**config.mk**
```make
export PLATFORM = ihp-sg13g2
export DESIGN_NAME = fp_mul_pipe
export DESIGN_NICKNAME = d
export VERILOG_FILES = /design/src/rtl/fp_mul_pipe.sv
export SDC_FILE = /design/constraint.sdc
export NUM_CORES = 2
export LEC_CHECK = 0
export BUFFER_PORTS_ARGS = -buffer_cell sg13g2_buf_4
export CAP_MARGIN = 25
export CORE_UTILIZATION = 55
export CTS_CLUSTER_DIAMETER = 60
export DETAILED_ROUTE_END_ITERATION = 10
export PLACE_DENSITY = 0.81
export SLEW_MARGIN = 20
export SYNTH_ARGS = -nofsm -noshare
export SYNTH_HDL_FRONTEND = slang
export SYNTH_SLANG_ARGS = --single-unit
```
**constraint.sdc**
```tcl
create_clock -name clk -period 10.6 [get_ports clk]
set_clock_uncertainty 0.15 [all_clocks]
set_input_delay 0 -clock clk [delete_from_list [all_inputs] [get_ports clk]]
set_output_delay 0 -clock clk [all_outputs]
set_load 0.05 [all_outputs]
```
**src/rtl/fp_mul_pipe.sv**
```systemverilog
// fp_mul_pipe: pipelined floating-point multiplier with valid/ready back-pressure.
// Operand register, then multiply, normalize and round stages; RNE, subnormal inputs flush to zero.
module fp_mul_pipe #(
   parameter int EXP_W = 8,
   parameter int MAN_W = 23
) (
   input  logic                 clk,
   input  logic                 reset,
   input  logic                 in_valid,
   output logic                 in_ready,
   input  logic [EXP_W+MAN_W:0] flp_a,
   input  logic [EXP_W+MAN_W:0] flp_b,
   output logic                 out_valid,
   input  logic                 out_ready,
   output logic [EXP_W+MAN_W:0] result,
   output logic                 overflow,
   output logic                 underflow,
   output logic                 invalid
);
   localparam int W   = 1 + EXP_W + MAN_W;
   localparam int SIG = MAN_W + 1;
   localparam int PW  = 2 * SIG;
   localparam int XW  = EXP_W + 2;
   localparam logic [XW-1:0] BIAS    = XW'((1 << (EXP_W - 1)) - 1);
   localparam logic [XW-1:0] EXP_TOP = XW'((1 << EXP_W) - 1);
   localparam logic [W-1:0]  QNAN    = {1'b0, {EXP_W{1'b1}}, 1'b1, {(MAN_W-1){1'b0}}};

   logic       advance;
   logic [3:0] valid_reg;

   // Every stage freezes together while the output is held by the consumer.
   assign advance   = ~(valid_reg[3] & ~out_ready);
   assign in_ready  = advance;
   assign out_valid = valid_reg[3];

   always_ff @(posedge clk) begin
      if (reset)
         valid_reg <= 4'b0000;
      else if (advance)
         valid_reg <= {valid_reg[2:0], in_valid};
   end

   logic [W-1:0] a_reg, b_reg;

   always_ff @(posedge clk) begin
      if (advance) begin
         a_reg <= flp_a;
         b_reg <= flp_b;
      end
   end

   logic [EXP_W-1:0] ea, eb;
   logic [MAN_W-1:0] fa, fb;
   logic             a_nan, b_nan, a_inf, b_inf, a_zero, b_zero, sign_s1;

   assign ea      = a_reg[W-2 -: EXP_W];
   assign eb      = b_reg[W-2 -: EXP_W];
   assign fa      = a_reg[MAN_W-1:0];
   assign fb      = b_reg[MAN_W-1:0];
   assign a_nan   = (&ea) & (|fa);
   assign b_nan   = (&eb) & (|fb);
   assign a_inf   = (&ea) & ~(|fa);
   assign b_inf   = (&eb) & ~(|fb);
   assign a_zero  = ~(|ea);
   assign b_zero  = ~(|eb);
   assign sign_s1 = a_reg[W-1] ^ b_reg[W-1];

   logic         spec_next, spec_inv_next;
   logic [W-1:0] spec_res_next;

   always_comb begin
      spec_next     = 1'b1;
      spec_inv_next = 1'b0;
      spec_res_next = '0;
      if (a_nan | b_nan) begin
         spec_res_next = QNAN;
      end else if ((a_inf & b_zero) | (b_inf & a_zero)) begin
         spec_res_next = QNAN;
         spec_inv_next = 1'b1;
      end else if (a_inf | b_inf) begin
         spec_res_next = {sign_s1, {EXP_W{1'b1}}, {MAN_W{1'b0}}};
      end else if (a_zero | b_zero) begin
         spec_res_next = {sign_s1, {(W-1){1'b0}}};
      end else begin
         spec_next = 1'b0;
      end
   end

   logic          sign1_reg, spec1_reg, spec_inv1_reg;
   logic [W-1:0]  spec_res1_reg;
   logic [XW-1:0] exp1_reg;
   logic [PW-1:0] prod1_reg;

   // Exponent sum is kept two bits wider so it can go negative or past all-ones.
   always_ff @(posedge clk) begin
      if (advance) begin
         sign1_reg     <= sign_s1;
         spec1_reg     <= spec_next;
         spec_inv1_reg <= spec_inv_next;
         spec_res1_reg <= spec_res_next;
         exp1_reg      <= {2'b00, ea} + {2'b00, eb} - BIAS;
         prod1_reg     <= PW'({1'b1, fa}) * PW'({1'b1, fb});
      end
   end

   logic [PW-2:0] norm_s2;
   logic [XW-1:0] exp_s2;

   // norm_s2 has the hidden one removed; its top MAN_W bits are the fraction.
   assign norm_s2 = prod1_reg[PW-1] ? prod1_reg[PW-2:0] : {prod1_reg[PW-3:0], 1'b0};
   assign exp_s2  = exp1_reg + {{(XW-1){1'b0}}, prod1_reg[PW-1]};

   logic             sign2_reg, spec2_reg, spec_inv2_reg, guard2_reg, sticky2_reg;
   logic [W-1:0]     spec_res2_reg;
   logic [XW-1:0]    exp2_reg;
   logic [MAN_W-1:0] frac2_reg;

   always_ff @(posedge clk) begin
      if (advance) begin
         sign2_reg     <= sign1_reg;
         spec2_reg     <= spec1_reg;
         spec_inv2_reg <= spec_inv1_reg;
         spec_res2_reg <= spec_res1_reg;
         exp2_reg      <= exp_s2;
         frac2_reg     <= norm_s2[PW-2 -: MAN_W];
         guard2_reg    <= norm_s2[MAN_W];
         sticky2_reg   <= |norm_s2[MAN_W-1:0];
      end
   end

   logic           round_up, ovf_s3, unf_s3;
   logic [MAN_W:0] frac_sum;
   logic [XW-1:0]  exp_s3;

   // A carry out of the fraction leaves it all-zero, so only the exponent needs bumping.
   assign round_up = guard2_reg & (sticky2_reg | frac2_reg[0]);
   assign frac_sum = {1'b0, frac2_reg} + {{MAN_W{1'b0}}, round_up};
   assign exp_s3   = exp2_reg + {{(XW-1){1'b0}}, frac_sum[MAN_W]};
   assign ovf_s3   = ~exp_s3[XW-1] & (exp_s3 >= EXP_TOP);
   assign unf_s3   = exp_s3[XW-1] | (exp_s3 == '0);

   always_ff @(posedge clk) begin
      if (reset) begin
         result    <= '0;
         overflow  <= 1'b0;
         underflow <= 1'b0;
         invalid   <= 1'b0;
      end else if (advance) begin
         result    <= '0;
         overflow  <= 1'b0;
         underflow <= 1'b0;
         invalid   <= 1'b0;
         if (valid_reg[2]) begin
            if (spec2_reg) begin
               result  <= spec_res2_reg;
               invalid <= spec_inv2_reg;
            end else if (ovf_s3) begin
               result   <= {sign2_reg, {EXP_W{1'b1}}, {MAN_W{1'b0}}};
               overflow <= 1'b1;
            end else if (unf_s3) begin
               result    <= {sign2_reg, {(W-1){1'b0}}};
               underflow <= 1'b1;
            end else begin
               result <= {sign2_reg, exp_s3[EXP_W-1:0], frac_sum[MAN_W-1:0]};
            end
         end
      end
   end
endmodule

```
# --- Word level (Yosys, flattened, before mapping) ---
# Cells that the tools add are included.
totals:
  inputBits: 68
  elab_cells: 80
  ff_bits: 266
  output_inout_bits: 37
classes:
  n_mul: 1
  magnitude_cmp: 1
  muxes: 18
  bitwise_logic: 23
  reduce_logical: 10
  addsub: 5
ops:
  columns: ["op", "n"]
  rows:
  - ["$mux 32", 4]
  - ["$reduce_or 23->1", 3]
  - ["$mux 31", 2]
  - ["$mul 24x24->48", 1]
  - ["$mux 47", 1]
  - ["$add 23x1->24", 1]
  - ["$add 10x1->10", 2]
  - ["$reduce_and 8->1", 2]
  - ["$reduce_or 8->1", 2]
  - ["$mux 1", 11]
  - ["$ge 10x8->1 const B", 1]
  - ["$logic_not 10->1", 1]
  - ["$sub 9x7->10 const B", 1]
  - ["$add 8x8->9", 1]
  - ["$and 1x1->1", 9]
  - ["$not 1->1", 7]
  - ["$or 1x1->1", 6]
  - ["$reduce_or 3->1", 1]
  - ["$reduce_or 2->1", 1]
  - ["$xor 1x1->1", 1]

# --- Logic depth before layout (Yosys ltp) ---
logic_depth:
  depth_word: 10
  mapped_depth: 36
  ltp_nobuf: 25

# --- Worst setup path after synthesis ---
# No wires, ideal clock.
synth_timing:
  path_kind: "reg2reg"
  from: "reg b_reg[7]"
  to: "reg prod1_reg[47]"
  period_less_slack_ns: 4.128
  arrival_time_ns: 3.851
  path_buffers: 6
  setup_time_ns: 0.127
  stages_incl_launch_ff: 32
  required_ns: 10.323
  path_slack_ns: 6.472
  path_cell_list: "dfrbpq_1 -> buf_16 -> buf_16 -> nand4_1 -> o21ai_1 -> xor2_1 -> xnor2_1 -> nand3_1 -> a21oi_2 -> or3_1 -> buf_4 -> nand4_1 -> nand3_1 -> buf_2 -> mux2_1 -> nor4_1 -> xor2_1 -> xor2_1 -> and4_1 -> nand2_2 -> a21oi_2 -> a221oi_1 -> a221oi_1 -> buf_4 -> nor3_1 -> nor3_2 -> a221oi_1 -> o21ai_1 -> a22oi_1 -> buf_4 -> or4_1 -> a22oi_1"
synth_between:
  elab_chain_len: 1
synth_lines:
  columns: ["item", "line_no", "text"]
  rows:
  - ["from (decl)", "43", "logic [W-1:0] a_reg, b_reg;"]
  - ["from (signal assigned)", "48", "b_reg <= flp_b;"]
  - ["$mul 24x24->48", "102", "prod1_reg <= PW'({1'b1, fa}) * PW'({1'b1, fb});"]
  - ["to (signal assigned)", "102", null]
  - ["to (decl)", "92", "logic [PW-1:0] prod1_reg;"]
# Every way passes these cells.
# A chain may end at the register's enable or synchronous reset.

# --- Final worst setup path ---
layout_timing:
  from: "reg b_reg[10]"
  to: "reg prod1_reg[47]"
# The elaborated chain is that of the path after synthesis.

==> flow_summary.json <==
{
  "path_common_cell": "buf_1",
  "hp-start": "reset",
  "outcome": "completed",
  "tap_cells": 0,
  "grt_pass1_wl_um": 250000,
  "synth.distinct_cells": 38,
  "critical_path.slowest_cell": "xnor2_1",
  "tightestPinTransition_ns": 0.674,
  "drc": 0,
  "ys_seq_area_share_pct": 14.0,
  "crit-reg2reg-launch": "b_reg[10]",
  "tritoncts": "done",
  "required_ns": 10.60,
  "drtIter0Drc": 3226,
  "setup_tns_ns": 0,
  "seq_area_um2": 10200,
  "post-cts-setup-buffer-count": 0,
  "crit_start": "b_reg[10]",
  "cts_buffers": 44,
  "multi_input_area_um2": 53000,
  "antenna_cells": 0,
  "slowest_delay_ns": 0.36,
  "worst-setup-path-type": "flop to flop",
  "numPortBuffers": 104,
  "relSlewSlack_pct": 73.1,
  "dieArea_um2": 159000,
  "n_fill_cell": 7494,
  "max-cap-violations": 0,
  "r2r_slack_ns": 4.84,
  "start_util_pct": 55.8,
  "grt_use_total_pct": 12.7,
  "clock_sinks": 208,
  "antenna_found_initial": 0,
  "syn_avg_cell_area_um2": 11.7,
  "fp-row-count": 95,
  "fin_ws_ns": 4.84,
  "post-route-min-period_ns": 5.76,
  "rsz0062_at_grt": "no",
  "die_width_um": 399,
  "vias": 42200,
  "final_max_slew_viol_count": 0,
  "drv_fanout": 0,
  "first_pass_iters": 7,
  "netlist_area_um2": 72800,
  "htreeDepth": 3,
  "dpl_worst_slack_ns": 4.99,
  "antenna_left": 0,
  "drt_wl_total_um": 160000,
  "place_inst": 6322,
  "ys.flop_type": "dfrbpq_1",
  "cp_max_fo": 8,
  "clock_latency_ns": 0.28,
  "largest_reg_flops": 48,
  "core_area_um2": 130000,
  "rr_worst_depth": 28,
  "min_period_over_period_pct": 54.4,
  "finalNonFillerCells": 6457,
  "synth-seq-cells": 208,
  "chipHeight_um": 399,
  "hold_violations": 0,
  "cts_buffer_depth": 3,
  "cp-start-kind": "flop",
  "syn2layout_area_growth_pct": 2.13,
  "fmax_mhz": 174,
  "arrival_ns": 5.76,
  "setup_viol": 0,
  "yosys_warnings": 1,
  "avgViaCountPerCell": 6.54,
  "wl_metal3_um": 70300,
  "root_buffer": "buf_16",
  "pin_count": 105,
  "wl_metal2_um": 76900,
  "globalplace.congestion": 0.514,
  "endpoint_kind": "flop",
  "cts.reportedPaths.clkPinSlew_ns": 0.02,
  "rr_endpoint": "prod1_reg[47]",
  "grt_pass1_vias": 39100,
  "grt_max_degree": 9,
  "hp-class": "input pin to flop",
  "min_to": "result[29]",
  "hpwl_um": 132000,
  "min_path_cells": 3,
  "drive_above_1_share_pct": 3.31,
  "grt-ovfl-total": 0,
  "finalNetCount": 6504,
  "syn_inst": 6215,
  "metal4_wirelength_um": 12500,
  "avgRoutedWirePerCell_um": 24.8
}
==> synthesized netlist by cell type (all sizes together) (109+ instances only) <==
library cell  number  share of area, %
nand2            989               9.9
a21oi            395               5.0
and2             196               2.4
or2              129               1.6
a22oi            199               3.0
nand3            163               2.0
nand4            150               2.2
inv              176               1.3
nand2b           125               1.6
xnor2            755                15
nor2             426               4.3
dfrbpq           208                14
xor2             275               5.5
buf              678                12
a21o             124               2.2
a221oi           109               2.2
o21ai            654               8.1
==> kinds of logic after synthesis <==
kind of cell           after synthesis  synth area share (%)
AND/OR/NAND/NOR                   2556                  29.7
AO/OA/AOI/OAI                     1481                  20.4
other                                1               0.00997
flip-flops                         208                  14.0
buffers and inverters              854                  13.2
XOR/XNOR                          1030                  20.5
multiplexers                        85                  2.12
==> critical path, delay by kind of cell (launching register included) <==
family                 cells  cell delay (ns)
XOR/XNOR                   5             1.14
AO/OA/AOI/OAI              9             1.65
AND/OR/NAND/NOR            9             1.46
buffers and inverters      5             0.99
flip-flops                 1             0.23
==> layer usage <==
layer / part of all wire, % / GRT usage [%] / vias up
Metal5: 0.40 / 0.0920 / -
Metal2: 48 / 30.6 / 19100
Metal4: 7.8 / 0.947 / 47
Metal1: - / - / 21200
Metal3: 44 / 20.1 / 1939
==> timing repair <==
action                    in CTS  in global routing
hold endpoints to repair      87                  0
hold buffers                  68                  0
resized for setup              0                  0
==> layout by cell type, fill, tap and decap left out, drive strengths merged, types with 187 or more instances in the layout <==
cell type,Yosys,final
nand2,989,989
xnor2,755,755
o21ai,654,654
buf,678,634
nor2,426,426
a21oi,395,395
xor2,275,275
dfrbpq,208,208
tiehi,1,208
a22oi,199,199
and2,196,196
inv,176,187
==> cell type report <==
type,count,share of cell area [%]
multi-input combinational,5152,71.3
sequential,208,13.7
clock buffer,56,3.36
inverter,176,1.30
tie,208,2.03
clock inverter,11,0.154
timing repair buffer,646,8.15
==> stage by stage <==
stage / area (µm²) / hold WS (ns) / utilization (%)
global route: 74400 / 0.0166 / 57.0
detailed placement: 70600 / -0.000538 / 54.1
finish: 74400 / 0.0890 / 57.0
global placement: 70600 / -0.00683 / 54.1
floorplan: 74300 / -0.0544 / -
CTS: 74400 / 0.0312 / 57.0
==> worst max-delay path by stage <==
stage	to	slack, ns
after floorplan	prod1_reg[47]	6.47
after global placement	prod1_reg[47]	5.13
after detailed placement	prod1_reg[47]	4.99
after CTS	prod1_reg[43]	4.98
after global routing	prod1_reg[43]	4.38
final	prod1_reg[47]	4.84
Power is not shown: default switching activity piles up to over one toggle a cycle in this logic, so the estimate is an artifact.
